**src/rtl/alu_pkg.sv**
```systemverilog
// Shared definitions for the ALU operation sequencer: opcodes, FSM states, default sizes.
package alu_pkg;

    localparam int W_DEF    = 16;
    localparam int NREG_DEF = 4;

    localparam logic [2:0] OPC_NEG    = 3'd0;
    localparam logic [2:0] OPC_INC    = 3'd1;
    localparam logic [2:0] OPC_ADD    = 3'd2;
    localparam logic [2:0] OPC_ADDSHR = 3'd3;
    localparam logic [2:0] OPC_AND    = 3'd4;
    localparam logic [2:0] OPC_OR     = 3'd5;
    localparam logic [2:0] OPC_PACK   = 3'd6;
    localparam logic [2:0] OPC_LDI    = 3'd7;

    typedef enum logic [1:0] {
        S_IDLE = 2'd0,
        S_EXEC = 2'd1,
        S_WB   = 2'd2
    } state_t;

endpackage

```
**src/rtl/alu_regfile.sv**
```systemverilog
// General register file: two async operand reads, one async debug read, one sync write port.
module alu_regfile #(
    parameter int NREG = 4,
    parameter int W    = 16
) (
    input  logic                     clk,
    input  logic                     rst,
    input  logic                     we_i,
    input  logic [$clog2(NREG)-1:0]  waddr_i,
    input  logic [W-1:0]             wdata_i,
    input  logic [$clog2(NREG)-1:0]  raddr_a_i,
    input  logic [$clog2(NREG)-1:0]  raddr_b_i,
    input  logic [$clog2(NREG)-1:0]  raddr_d_i,
    output logic [W-1:0]             rdata_a_o,
    output logic [W-1:0]             rdata_b_o,
    output logic [W-1:0]             rdata_d_o
);

    logic [W-1:0] mem_q [NREG];

    always_ff @(posedge clk or posedge rst) begin
        if (rst) begin
            for (int i = 0; i < NREG; i++) begin
                mem_q[i] <= '0;
            end
        end else if (we_i) begin
            mem_q[waddr_i] <= wdata_i;
        end
    end

    assign rdata_a_o = mem_q[raddr_a_i];
    assign rdata_b_o = mem_q[raddr_b_i];
    assign rdata_d_o = mem_q[raddr_d_i];

endmodule

```
**src/rtl/alu_op_sequencer.sv**
```systemverilog
// Command sequencer in front of an external combinational ALU: operand fetch, execute, writeback.
// Load-immediate (opcode 7) bypasses the ALU and leaves the flags untouched.
module alu_op_sequencer
    import alu_pkg::*;
#(
    parameter int NREG = NREG_DEF,
    parameter int W    = W_DEF
) (
    input  logic                     clk,
    input  logic                     rst,
    input  logic                     cmd_valid,
    output logic                     cmd_ready,
    input  logic [2:0]               cmd_opc,
    input  logic [$clog2(NREG)-1:0]  cmd_dst,
    input  logic [$clog2(NREG)-1:0]  cmd_srca,
    input  logic [$clog2(NREG)-1:0]  cmd_srcb,
    input  logic                     cmd_cin,
    input  logic [W-1:0]             cmd_imm,
    output logic                     done,
    output logic [W-1:0]             alu_ina,
    output logic [W-1:0]             alu_inb,
    output logic                     alu_inc,
    output logic [2:0]               alu_opc,
    input  logic [W-1:0]             alu_outw,
    input  logic                     alu_zer,
    input  logic                     alu_neg,
    output logic                     zer_flag,
    output logic                     neg_flag,
    input  logic [$clog2(NREG)-1:0]  rd_addr,
    output logic [W-1:0]             rd_data
);

    localparam int AW = $clog2(NREG);

    state_t          state_q;
    logic [W-1:0]    alu_ina_q;
    logic [W-1:0]    alu_inb_q;
    logic            alu_inc_q;
    logic [2:0]      alu_opc_q;
    logic [W-1:0]    res_q;
    logic            zer_lat_q;
    logic            neg_lat_q;
    logic            zer_flag_q;
    logic            neg_flag_q;
    logic [AW-1:0]   dst_q;
    logic            is_ld_q;

    logic [W-1:0]    rdata_a;
    logic [W-1:0]    rdata_b;

    // Operands are read straight off the command source indices so they are valid at accept.
    alu_regfile #(
        .NREG (NREG),
        .W    (W)
    ) u_regfile (
        .clk       (clk),
        .rst       (rst),
        .we_i      (state_q == S_WB),
        .waddr_i   (dst_q),
        .wdata_i   (res_q),
        .raddr_a_i (cmd_srca),
        .raddr_b_i (cmd_srcb),
        .raddr_d_i (rd_addr),
        .rdata_a_o (rdata_a),
        .rdata_b_o (rdata_b),
        .rdata_d_o (rd_data)
    );

    always_ff @(posedge clk or posedge rst) begin
        if (rst) begin
            state_q    <= S_IDLE;
            alu_ina_q  <= '0;
            alu_inb_q  <= '0;
            alu_inc_q  <= 1'b0;
            alu_opc_q  <= '0;
            res_q      <= '0;
            zer_lat_q  <= 1'b0;
            neg_lat_q  <= 1'b0;
            zer_flag_q <= 1'b0;
            neg_flag_q <= 1'b0;
            dst_q      <= '0;
            is_ld_q    <= 1'b0;
        end else begin
            case (state_q)
                S_IDLE: begin
                    if (cmd_valid) begin
                        dst_q <= cmd_dst;
                        if (cmd_opc == OPC_LDI) begin
                            res_q   <= cmd_imm;
                            is_ld_q <= 1'b1;
                            state_q <= S_WB;
                        end else begin
                            alu_ina_q <= rdata_a;
                            alu_inb_q <= rdata_b;
                            alu_opc_q <= cmd_opc;
                            alu_inc_q <= (cmd_opc == OPC_ADD) & cmd_cin;
                            is_ld_q   <= 1'b0;
                            state_q   <= S_EXEC;
                        end
                    end
                end
                S_EXEC: begin
                    res_q     <= alu_outw;
                    zer_lat_q <= alu_zer;
                    neg_lat_q <= alu_neg;
                    state_q   <= S_WB;
                end
                S_WB: begin
                    if (!is_ld_q) begin
                        zer_flag_q <= zer_lat_q;
                        neg_flag_q <= neg_lat_q;
                    end
                    state_q <= S_IDLE;
                end
                default: state_q <= S_IDLE;
            endcase
        end
    end

    assign cmd_ready = (state_q == S_IDLE);
    assign done      = (state_q == S_WB);
    assign alu_ina   = alu_ina_q;
    assign alu_inb   = alu_inb_q;
    assign alu_inc   = alu_inc_q;
    assign alu_opc   = alu_opc_q;
    assign zer_flag  = zer_flag_q;
    assign neg_flag  = neg_flag_q;

endmodule

```
**config.mk**
```make
export PLATFORM = ihp-sg13g2
export DESIGN_NAME = alu_op_sequencer
export DESIGN_NICKNAME = d
export VERILOG_FILES = /design/src/rtl/alu_pkg.sv /design/src/rtl/alu_regfile.sv /design/src/rtl/alu_op_sequencer.sv
export SDC_FILE = /design/constraint.sdc
export NUM_CORES = 1
export LEC_CHECK = 0
export BUFFER_PORTS_ARGS = -buffer_cell sg13g2_buf_2
export CORE_ASPECT_RATIO = 0.9
export CORE_UTILIZATION = 57
export CTS_CLUSTER_SIZE = 7
export DETAILED_ROUTE_END_ITERATION = 8
export GPL_ROUTABILITY_DRIVEN = 0
export PLACE_DENSITY = 0.86
export SLEW_MARGIN = 10
export SYNTH_ARGS = -nofsm -noshare
export SYNTH_HDL_FRONTEND = slang
export SYNTH_HIERARCHICAL = 1
export SYNTH_SLANG_ARGS = --single-unit
```
**constraint.sdc**
```tcl
create_clock -name clk -period 2 [get_ports clk]
set_clock_uncertainty 0.2 [all_clocks]
set_input_delay 0.1 -clock clk [delete_from_list [all_inputs] [get_ports clk]]
set_output_delay 0.1 -clock clk [all_outputs]
set_load 0.05 [all_outputs]
```
# Word level (Yosys, flattened, before mapping)
# Cells that the tools add are included.
# Widths: inputs -> output; s select.
totals:
  ff_bits: 125
  in_bits: 49
  wordCells: 60
classes:
  magnitude_cmp: 5
  n_eq_ne: 6
  muxes: 19
  bitwise: 7
  reduce_logical: 7
op_table:
  columns: ["op", "count"]
  rows:
  - ["$mux 16", 9]
  - ["$bmux 16 s2", 3]
  - ["$bwmux 64", 1]
  - ["$demux 16 s2", 1]
  - ["$pmux 16 s2", 1]
  - ["$ge 3x3->1 const B", 4]
  - ["$not 2->3", 4]
  - ["$reduce_and 3->1", 2]
  - ["$mux 2", 2]
  - ["$pmux 2 s2", 1]
  - ["$reduce_and 2->1", 2]
  - ["$eq 3x2->1 const B", 1]
  - ["$eq 3x3->1 const B", 1]
  - ["$lt 3x1->1 const B", 1]
  - ["$eq 2x1->1 const B", 1]
  - ["$eq 2x2->1 const B", 1]
  - ["$logic_not 2->1", 1]
  - ["$ne 2x1->1 const B", 1]
  - ["$ne 2x2->1 const B", 1]
  - ["$not 1->1", 2]
  - ["$reduce_bool 2->1", 1]
  - ["$and 1x1->1", 1]
  - ["$logic_and 1x1->1", 1]
  - ["$mux 1", 1]

# Depth between registers and ports, before layout
# Gate-level depths: netlist of the first run.
logic_depth:
  word_depth: 6
  ltp_mapped: 6
  ltp_nobuf: 4

# Cells and area by module
# The synthesis of the first run kept the hierarchy.
modules_own_cells:
  columns: ["mod", "n_inst", "cells_per_inst", "area_each_um2", "seq_area_each_um2"]
  rows:
  - ["alu_regfile", 1, 201, 6452.0, 3135.3]
  - ["alu_op_sequencer", 1, 207, 4713.1, 2988.3]

# Worst setup path after synthesis of the first run
# Ideal clock, no wire load.
synth_timing:
  kind: "reg-to-reg"
  from: "reg state_q[1]"
  to: "reg u_regfile/mem_q[32] (netlist name)"
  setup_time_ns: 0.122
  arrival_time_ns: 1.437
  t_required_ns: 1.678
  path_slack_ns: 0.241
  stages_incl_launch_ff: 7
  cell_sequence: "dfrbpq_1 -> buf_2 -> nor2b_1 -> inv_4 -> nor3_2 -> buf_8 -> mux2_1"
synth_between:
  elab_chain_cells: 1
synth_lines:
  columns: ["item", "line", "text"]
  rows:
  - ["start, declared", "alu_op_sequencer.sv:35", "state_t state_q;"]
  - ["start signal, assigned", "alu_op_sequencer.sv:71", "state_q <= S_IDLE;"]
  - ["start signal, assigned", "alu_op_sequencer.sv:91", "state_q <= S_WB;"]
  - ["start signal, assigned", "alu_op_sequencer.sv:98", "state_q <= S_EXEC;"]
  - ["$eq 2x2->1", null, null]
  - ["named net done", "alu_op_sequencer.sv:19", "output logic done,"]
  - ["end signal, assigned by index", "alu_regfile.sv:27", "mem_q[waddr_i] <= wdata_i;"]
  - ["end, declared", "alu_regfile.sv:19", "logic [W-1:0] mem_q [NREG];"]
# The timed path passes the listed nets, and every way through them passes these cells.
# A chain may end at the register's enable or synchronous reset.

# Worst setup path after layout of the first run
layout_timing:
  from: "in cmd_valid"
  to: "reg res_q[15]"
layout_between:
  elab_chain_cells: 2
layout_lines:
  columns: ["item", "line", "text"]
  rows:
  - ["start, declared", "alu_op_sequencer.sv:11", "input logic cmd_valid,"]
  - ["$ne 2x2->1 (no line)", null, null]
  - ["$reduce_and 3->1 (no line)", null, null]
  - ["end signal, assigned", "alu_op_sequencer.sv:89", "res_q <= cmd_imm;"]
  - ["end signal, assigned", "alu_op_sequencer.sv:103", "res_q <= alu_outw;"]
  - ["end, declared", "alu_op_sequencer.sv:40", "logic [W-1:0] res_q;"]
# Every way passes these cells.

==> key figures, run 1 <==
Worst setup path
  – RR Endpoint: res_q[15]$_DFFE_PP0P_
  – Worst reg2reg setup slack: 0.31 ns
  – Reg2Reg Launch Point: state_q[1]$_DFFE_PP0P_
  – CP Capture Type: flop
  – R2R depth: 5
  – Worst path arrival time: 1.75 ns
  – Critical Path Fanout Max: 7
  – Critical path launch point type: primary input
  – CP Launch Point: cmd_valid
  – CP required: 2.04 ns
  – Critical setup path kind: in -> reg

Yosys
  – Seq/Total Area, Yosys: 0.548
  – Synth area leader: dfrbpq_1
  – Gate Count Post-Synth: 408
  – Synth Register Bits: 125
  – Primary FF master, synth: dfrbpq_1
  – Top cell type's share of synthesized area: 0.548
  – Post-synth cell types: 21
  – Mapped cell area: 0.0112 mm2
  – Synth Area per Inst: 27.4 um2
  – Syn Nets: approximately 460
  – Top post-synthesis cells by count: 125 x dfrbpq_1, 91 x mux2_1, 53 x nand3_1
  – Yosys Warn Count: 4
  – Synth area leaders: dfrbpq_1 55%, mux4_1 16%, mux2_1 15%
  – Most common cell in the netlist: dfrbpq_1

Floorplan
  – Row cnt: 34
  – Placeable Area: 0.0189 mm2
  – Vert. Die Dim: 168 um
  – Die area: 0.0306 mm2
  – Tapcell count: 0
  – Die width: 183 um
  – Initial Util: 0.592
  – I/O Pins: approximately 110

Global routing
  – First-pass GRT wire length: 37.2 mm
  – Initial antenna violation count: 0
  – Total grt overflow: 0
  – Number of global-route vias before repair: 4762
  – Largest net degree at the start of global routing: 17
  – Total track usage: 0.108

Min path
  – Min-Delay Path Class: reg -> reg
  – Hold endpoint: is_ld_q$_DFFE_PP0P_
  – Min-delay src: is_ld_q$_DFFE_PP0P_
  – Cells on Worst Hold Path: 2

STA
  – Worst-case hold slack: 0.0870 ns
  – Final hold viol count: 0
  – Transition time of the tightest slew-check pin: 0.478 ns
  – Max Fclk: between 0.5 and 0.6 GHz
  – Post-route setup slack: 0.289 ns
  – Fin crit share: 0.856
  – Tmin final: 1.71 ns
  – Max-fanout violation count: 1
  – Slew headroom: 0.809
  – Sum Neg Setup Slack: 0 ns
  – Final setup violation count: 0
  – Slew Limit Fails: 0
  – RSZ-0062 raised after global routing: false

Routing
  – WL/cell: 37.8 um
  – Drt drc: 0
  – Initial DRC count: 348
  – Routed Antenna Nets: 0
  – Via count: 4536
  – TritonRoute pass-1 iters: 4
  – Post-DR vias/cell: 7.08
  – DRT Wirelength: about 24 mm

Layout
  – Share of cells above drive strength 1: 0.279
  – Fin util: 0.769
  – Antenna Cells: 0
  – Layout area overhead: 30.1%
  – # nets final: ~690

Clock network
  – Postcts setup bufs: 0
  – CTS root buf: buf_8
  – CTS tree: built
  – Clock latency on the worst-skew pair: ~0.36 ns
  – Cts bufs inserted: 49
  – H-tree levels: 5
  – Cts repair resizes: 0
  – CTS sink count: 125
  – Clock-pin slew on the worst setup and hold paths: 0.02 ns
  – Clk buf depth: 3

Outcome
  – Status: complete, but fails checks
  – Violated checks: max-fanout violations

Place
  – Port Buffers: roughly 100
  – Pre-CTS WS: 0.470 ns
  – DPL Wire Length: roughly 16 mm

Power
  – Pwr dens: between 800 and 900 mW/mm2
  – Power Total: 12100 uW
  – Peak VDD IR: 6.97 mV
  – Leak Pwr: 0.431 uW

Flow run
  – Max cap viols: 0
area by class of cell:
type | count | area [um2]
repair buffers | 213 | 2230
clock inverters | 3 | 16.3
flip-flops and latches | 125 | 6120
multi-input cells | 239 | 4580
inverters | 12 | 74.4
fillers | 615 | 4350
clock buffers | 49 | 1500
per-stage QoR:
stage,std cells,cell area [um2]
CTS,641,14500
global placement,538,12200
detailed placement,538,12200
finish,641,14500
global route,641,14500
floorplan,408,11200
cells in the final DEF (no fill, tap or decap), types with 2 or more instances in the layout:
cell,instances
a21oi_1,2
a22oi_1,18
and2_1,2
buf_1,50
buf_16,16
buf_2,111
buf_8,34
dfrbpq_1,125
dlygate4sd3_1,51
inv_1,12
inv_2,2
mux2_1,91
mux2_2,12
mux4_1,48
nand3_1,53
nand4_1,3
nor2b_1,4
nor3_2,2
sequential cells by signal, summed over array words and instances, names as in the netlist:
signal and flops:
alu_inc 1, neg_flag 1, is_ld_q 1, zer_flag 1, u_regfile/mem_q 64, state_q 2, dst_q 2, alu_opc 3
neg_lat_q 1, res_q 16, alu_ina 16, zer_lat_q 1, alu_inb 16
power by group:
part | switching, uW | internal (uW)
Clock | 949 | 2370
Sequential | 767 | 4950
Combinational | 1530 | 1550
logic make-up after synthesis:
group / after synthesis / synth area share
AOI/OAI and AO/OA: 21 / 0.0203
buffers and inverters: 44 / 0.0414
DFF: 125 / 0.548
muxes: 151 / 0.333
and+or+nand+nor: 67 / 0.0567
what timing repair did:
item / CTS / global route
setup endpoints to repair: 0 / 0
hold buffers: 51 / 0
hold endpoints to repair: 41 / 0
per-layer routing:
metal / share of wire / vias up / track usage / routed length [um]
Metal2: 0.53 / 2186 / 0.286 / 12900
Metal5: 0.00070 / - / 0 / 17
Metal3: 0.42 / 148 / 0.157 / 10200
Metal1: - / 2200 / - / -
Metal4: 0.042 / 2 / 0.00527 / 1030
how the worst max path moves through the flow:
stage                                                  to  slack [ns]  depth (start not counted)
after global routing                res_q[15]$_DFFE_PP0P_        0.23                          5
after global placement    u_regfile/mem_q[58]$_DFFE_PP0P_        0.53                          5
after detailed placement          alu_inb[12]$_DFFE_PP0P_        0.47                          5
after floorplan           u_regfile/mem_q[32]$_DFFE_PP0P_        0.24                          6
after CTS                           res_q[15]$_DFFE_PP0P_        0.40                          5
final                               res_q[15]$_DFFE_PP0P_        0.29                          7
critical path, stage by stage:
cell	delay, ns
dlygate4sd3_1	0.35
buf_2	0.12
and4_1	0.21
nand3_1	0.10
dlygate4sd3_1	0.44
nand3_1	0.06
dlygate4sd3_1	0.37
(Power assumes the default switching activity.)
==> inputs of run 2 (changes only) <==
Settings changed: BUFFER_PORTS_ARGS -buffer_cell sg13g2_buf_2 to not set, CORE_UTILIZATION 57 to 60, DONT_BUFFER_PORTS set to 1, PLACE_DENSITY 0.86 to 0.83.
==> key figures, run 2 (synthesis gave the netlist of run 1 again) <==
Worst setup path
  – Slowest cell delay on critical path: 0.42 ns (-0.02 ns)
  – Critical Path Fanout Max: 8 (+1)
  – Delay-heaviest family, CP: buffers and inverters
  – CP required: 2.04 ns (about the same)
  – Critical setup path kind: in -> reg
  – Worst path arrival time: 1.83 ns (+0.08 ns)
  – CP bufs+invs: 4 (unchanged)
  – Critical path launch point type: primary input
  – Critical path's slowest cell: dlygate4sd3_1
  – CP Capture Type: flop
  – Ordered list of cells on the worst path: dlygate4sd3_1, buf_1, buf_1, mux4_1, dlygate4sd3_1, mux2_1

Clock network
  – Clock latency on the worst-skew pair: 0.37 ns (about the same)
  – CTS root buf: buf_8
  – Cts repair resizes: 0 (unchanged)
  – Clock-pin slew on the worst setup and hold paths: 0.02 ns (about the same)
  – Cts bufs inserted: 49 (unchanged)
  – Clk buf depth: 3 (unchanged)
  – H-tree levels: 5 (unchanged)
  – Postcts setup bufs: 0 (unchanged)
  – Hold buffers post-CTS: 51 (unchanged)
  – CTS tree: built
  – CTS sink count: 125 (unchanged)

Routing
  – Initial DRC count: 197 (-43%)
  – TritonRoute pass-1 iters: 4 (unchanged)
  – Via count: 3986 (-12%)
  – Post-DR vias/cell: 7.46 (+5.5%)
  – Metal4 WL post-DR: 616 um (-40%)
  – Routed Antenna Nets: 0 (unchanged)
  – Metal3 routed WL: 9.92 mm (-3.1%)
  – WL/cell: 41.1 um (+8.7%)
  – WL Metal2: 11.4 mm (-12%)
  – Drt drc: 0 (unchanged)
  – DRT Wirelength: 21.9 mm (-9.5%)

Layout
  – Layout area overhead: 21.5%
  – Share of cells above drive strength 1: 0.142 (-0.137)
  – Largest register FFs: 64 (unchanged)
  – Final Instance Area: 0.0136 mm2 (-6.6%)
  – Register bank with the most flops: u_regfile/mem_q
  – # nets final: 582 (-16%)
  – Most common cell after layout, fill and taps aside: dfrbpq_1
  – Fin util: 0.758 (-0.0116)
  – Most frequent cells in the layout: 125 x dfrbpq_1, 91 x mux2_1, 53 x nand3_1
  – Antenna Cells: 0 (unchanged)

Global routing
  – First-pass GRT wire length: 32.8 mm (-12%)
  – Number of global-route vias before repair: 4240 (-11%)
  – Total track usage: 0.101 (-0.00748)
  – Initial antenna violation count: 0 (unchanged)
  – Largest net degree at the start of global routing: 17 (unchanged)
  – Total grt overflow: 0 (unchanged)

STA
  – Final setup violation count: 0 (unchanged)
  – Max-fanout violation count: 1 (unchanged)
  – Max Fclk: 0.558 GHz (-4.6%)
  – Transition time of the tightest slew-check pin: 0.476 ns (-0.00202 ns)
  – Slew headroom: 0.810 (about the same)
  – Tmin final: 1.79 ns (+0.0818 ns)
  – Sum Neg Setup Slack: 0 ns (unchanged)
  – Final hold viol count: 0 (unchanged)
  – Worst-case hold slack: 0.0301 ns (-0.0570 ns)
  – Fin crit share: 0.897 (+0.0409)
  – Slew Limit Fails: 0 (unchanged)
  – RSZ-0062 raised after global routing: false

Floorplan
  – Vert. Die Dim: 164 um (-2.0%)
  – Tapcell count: 0 (unchanged)
  – Row cnt: 33 (-2.9%)
  – I/O Pins: 105 (unchanged)
  – Initial Util: 0.624 (+0.0322)
  – Die width: 179 um (-2.0%)
  – Placeable Area: 0.0179 mm2 (-5.2%)
  – Die area: 0.0294 mm2 (-4.0%)

Place
  – Port Buffers: 0 (-100%)
  – DPL Wire Length: 14.6 mm (-7.7%)
  – Post-Place Cell Area: 0.0112 mm2 (-8.3%)

Power
  – Leak Pwr: 0.418 uW (-3.0%)
  – Peak VDD IR: 6.77 mV (-2.8%)
  – Pwr dens: 858 mW/mm2 (+2.9%)

Outcome
  – Violated checks: max-fanout violations
  – Status: complete, but fails checks

Flow run
  – Max cap viols: 0 (unchanged)

Min path
  – Min-Delay Path Class: in -> reg
run 2: final timing paths:
kind	slack (ns)	depth (start not counted)	end	start
max	0.21	6	alu_inb[4]$_DFFE_PP0P_	cmd_srcb[1]
min	0.03	2	dst_q[0]$_DFFE_PP0P_	cmd_dst[0]
max reg2reg	0.21	6	alu_inc$_DFFE_PP0P_	state_q[1]$_DFFE_PP0P_
min reg2reg	0.14	1	neg_lat_q$_DFFE_PP0P_	neg_lat_q$_DFFE_PP0P_
max in group asynchronous	0.81	4	u_regfile/mem_q[43]$_DFFE_PP0P_	rst
min in group asynchronous	0.24	2	res_q[15]$_DFFE_PP0P_	rst
run 2: area by class of cell:
class / count / area (um2)
sequential: 125 / 6120
multi-input combinational: 239 / 4580
fill: 579 / 4340
clock buffer: 49 / 1500
timing repair buffer: 106 / 1270
inverter: 12 / 74.4
clock inverter: 3 / 16.3
run 2: worst register-to-register path, stage delays in order, from the launching register on:
cell and delay, ns:
dfrbpq_1 0.21, nor2_2 0.09, buf_1 0.31, buf_1 0.25, a21o_1 0.15, nand3_1 0.07
dlygate4sd3_1 0.39
run 2: power by group:
group          internal [uW]  switching, uW
Combinational           1270            791
Clock                   2370            913
Sequential              4960           1350
run 2: stage by stage:
step | worst slack (ns) | instances | total power, uW
floorplan | 0.241 | 408 | 7590
global placement | 0.448 | 423 | 7970
detailed placement | 0.376 | 423 | 8080
CTS | 0.291 | 526 | 11700
global route | 0.146 | 534 | 12100
finish | 0.207 | 534 | 11600
run 2: per-layer routing:
layer | GRT usage | vias up | share of wire
Metal5 | 0 | - | 0.00014
Metal4 | 0.00138 | 2 | 0.028
Metal3 | 0.159 | 122 | 0.45
Metal2 | 0.253 | 1879 | 0.52
Metal1 | - | 1983 | -
==> inputs of run 3 (changes only) <==
Settings changed: CORE_UTILIZATION 60 to 56, PLACE_DENSITY 0.83 to 0.82.
Clock period 2 ns to 1.5 ns, I/O delays scaled along.
==> key figures, run 3 (synthesis gave the netlist of run 1 again) <==
Outcome
  – Status: complete, but fails checks
  – Violated checks: max-fanout violations

Clock network
  – CTS root buf: buf_8
  – CTS tree: built
  – CTS sink count: 125 (unchanged)
  – Cts bufs inserted: 49 (unchanged)
  – Clock latency on the worst-skew pair: 0.36 ns (about the same)
  – H-tree levels: 5 (unchanged)
  – Clk buf depth: 3 (unchanged)
  – Clock-pin slew on the worst setup and hold paths: 0.02 ns (about the same)

Global routing
  – Largest net degree at the start of global routing: 17 (unchanged)
  – Total track usage: 0.101 (+0.000292)
  – Total grt overflow: 0 (unchanged)
  – Initial antenna violation count: 0 (unchanged)
  – First-pass GRT wire length: 34.9 mm (+6.3%)
  – Number of global-route vias before repair: 4391 (+3.6%)

Routing
  – Highest metal layer with signal wires: Metal5
  – Metal4 WL post-DR: 990 um (+61%)
  – WL/cell: 41.9 um (+1.9%)
  – Post-DR vias/cell: 7.46 (about the same)
  – Drt drc: 0 (unchanged)
  – DRT Wirelength: 23.5 mm (+7.3%)
  – Metal3 routed WL: 10.5 mm (+5.4%)
  – TritonRoute pass-1 iters: 4 (unchanged)
  – WL Metal2: 12.1 mm (+6.0%)
  – Via count: 4194 (+5.2%)
  – Initial DRC count: 265 (+35%)
  – Routed Antenna Nets: 0 (unchanged)

Power
  – Power Total: 15500 uW (+33%)
  – Leak Pwr: 0.505 uW (+21%)
  – Pwr dens: 1110 mW/mm2 (+29%)
  – Peak VDD IR: 8.52 mV (+26%)

Floorplan
  – Tapcell count: 0 (unchanged)
  – Placeable Area: 0.0196 mm2 (+9.6%)
  – Row cnt: 35 (+6.1%)
  – I/O Pins: 105 (unchanged)
  – Die area: 0.0311 mm2 (+5.7%)
  – Initial Util: 0.569 (-0.0547)
  – Die width: 184 um (+2.8%)
  – Vert. Die Dim: 169 um (+2.8%)

Place
  – Port Buffers: 0 (unchanged)
  – Post-Place Cell Area: 0.0112 mm2 (+0.83%)
  – DPL Wire Length: 14.9 mm (+2.0%)

STA
  – Transition time of the tightest slew-check pin: 0.809 ns (+0.334 ns)
  – Max-fanout violation count: 2 (+1)
  – Slew Limit Fails: 0 (unchanged)
  – Slew headroom: 0.677 (-0.133)
  – Max Fclk: 0.674 GHz
  – Final setup violation count: 0 (unchanged)
  – Tmin final: 1.48 ns
  – RSZ-0062 raised after global routing: true
  – Final hold viol count: 0 (unchanged)
  – Fin crit share: 0.990

Worst setup path
  – Critical path launch point type: primary input
  – Critical Path Fanout Max: 8 (unchanged)
  – CP Capture Type: flop
  – Critical setup path kind: in -> reg
  – Worst path arrival time: 1.52 ns (-0.31 ns)
  – CP required: 1.54 ns (-0.50 ns)

Layout
  – Most frequent cells in the layout: 124 x dfrbpq_1, 91 x mux2_1, 63 x dlygate4sd3_1
  – Layout area overhead: 25.2%
  – Share of cells above drive strength 1: 0.169 (+0.0267)
  – Most common cell after layout, fill and taps aside: dfrbpq_1
  – # nets final: 610 (+4.8%)
  – Antenna Cells: 0 (unchanged)
  – Register bank with the most flops: u_regfile/mem_q
  – Final Instance Area: 0.0140 mm2 (+3.0%)
  – Largest register FFs: 64 (unchanged)

Min path
  – Min-Delay Path Class: in -> reg

Flow run
  – Max cap viols: 0 (unchanged)
-- run 3: worst paths after layout --
kind	from	endpoint	slack, ns	depth (start not counted)
min in group asynchronous	rst	u_regfile/mem_q[32]$_DFFE_PP0P_	0.15	2
worst min-delay path	alu_neg	neg_lat_q$_DFFE_PP0P_	0.01	2
worst max register to register	state_q[0]$_DFFE_PP0P_	res_q[2]$_DFFE_PP0P_	0.06	5
max in group asynchronous	rst	u_regfile/mem_q[59]$_DFFE_PP0P_	0.41	4
worst max-delay path	cmd_valid	res_q[2]$_DFFE_PP0P_	0.02	6
worst min register to register	is_ld_q$_DFFE_PP0P_	is_ld_q$_DFFE_PP0P_	0.11	2
-- run 3: power breakdown --
| group | switching [uW] | internal, uW |
|---|---|---|
| combinational | 1080 | 1570 |
| clock | 1260 | 3160 |
| sequential | 1780 | 6610 |
| total | 4120 | 11300 |
-- run 3: final cells by class --
| class | count | area [um2] |
|---|---|---|
| Clock inverter | 3 | 16.3 |
| Timing Repair Buffer | 134 | 1670 |
| Inverter | 12 | 78.0 |
| Multi-Input combinational cell | 239 | 4590 |
| Fill cell | 705 | 5640 |
| Clock buffer | 49 | 1500 |
| Sequential cell | 125 | 6130 |
-- run 3: critical path, stage by stage --
cell and delay, ns:
dlygate4sd3_1 0.44, and4_2 0.26, buf_2 0.15, nand3_1 0.12, dlygate4sd3_1 0.41, nand3_1 0.06
-- run 3: what timing repair did --
| item | 4_1_cts | 5_1_grt |
|---|---|---|
| pin swaps | 1 | 4 |
| setup buffers | 1 | 11 |
| gates resized for setup | 2 | 13 |
| hold endpoints to repair | 106 | 17 |
| hold buffers | 59 | 4 |
| setup endpoints to repair | 16 | 68 |
-- run 3: per-stage QoR --
step,TNS (ns),utilization,worst slack (ns),hold slack (ns),std cells
finish,0,0.712,0.0155,0.0131,562
global route,-0.0219,0.712,-0.0217,0.00225,562
CTS,0,0.700,0.0132,-0.216,541
detailed placement,-0.767,0.573,-0.0946,-0.00698,429
global placement,0,0.573,0.0409,-0.00742,428
floorplan,-0.288,-,-0.0144,-0.0165,408
-- run 3: metal layers --
layer   vias up  global-route usage
Metal1     2032                   -
Metal2     2014               0.250
Metal3      146               0.161
Metal4        2             0.00391
Metal5        -                   0
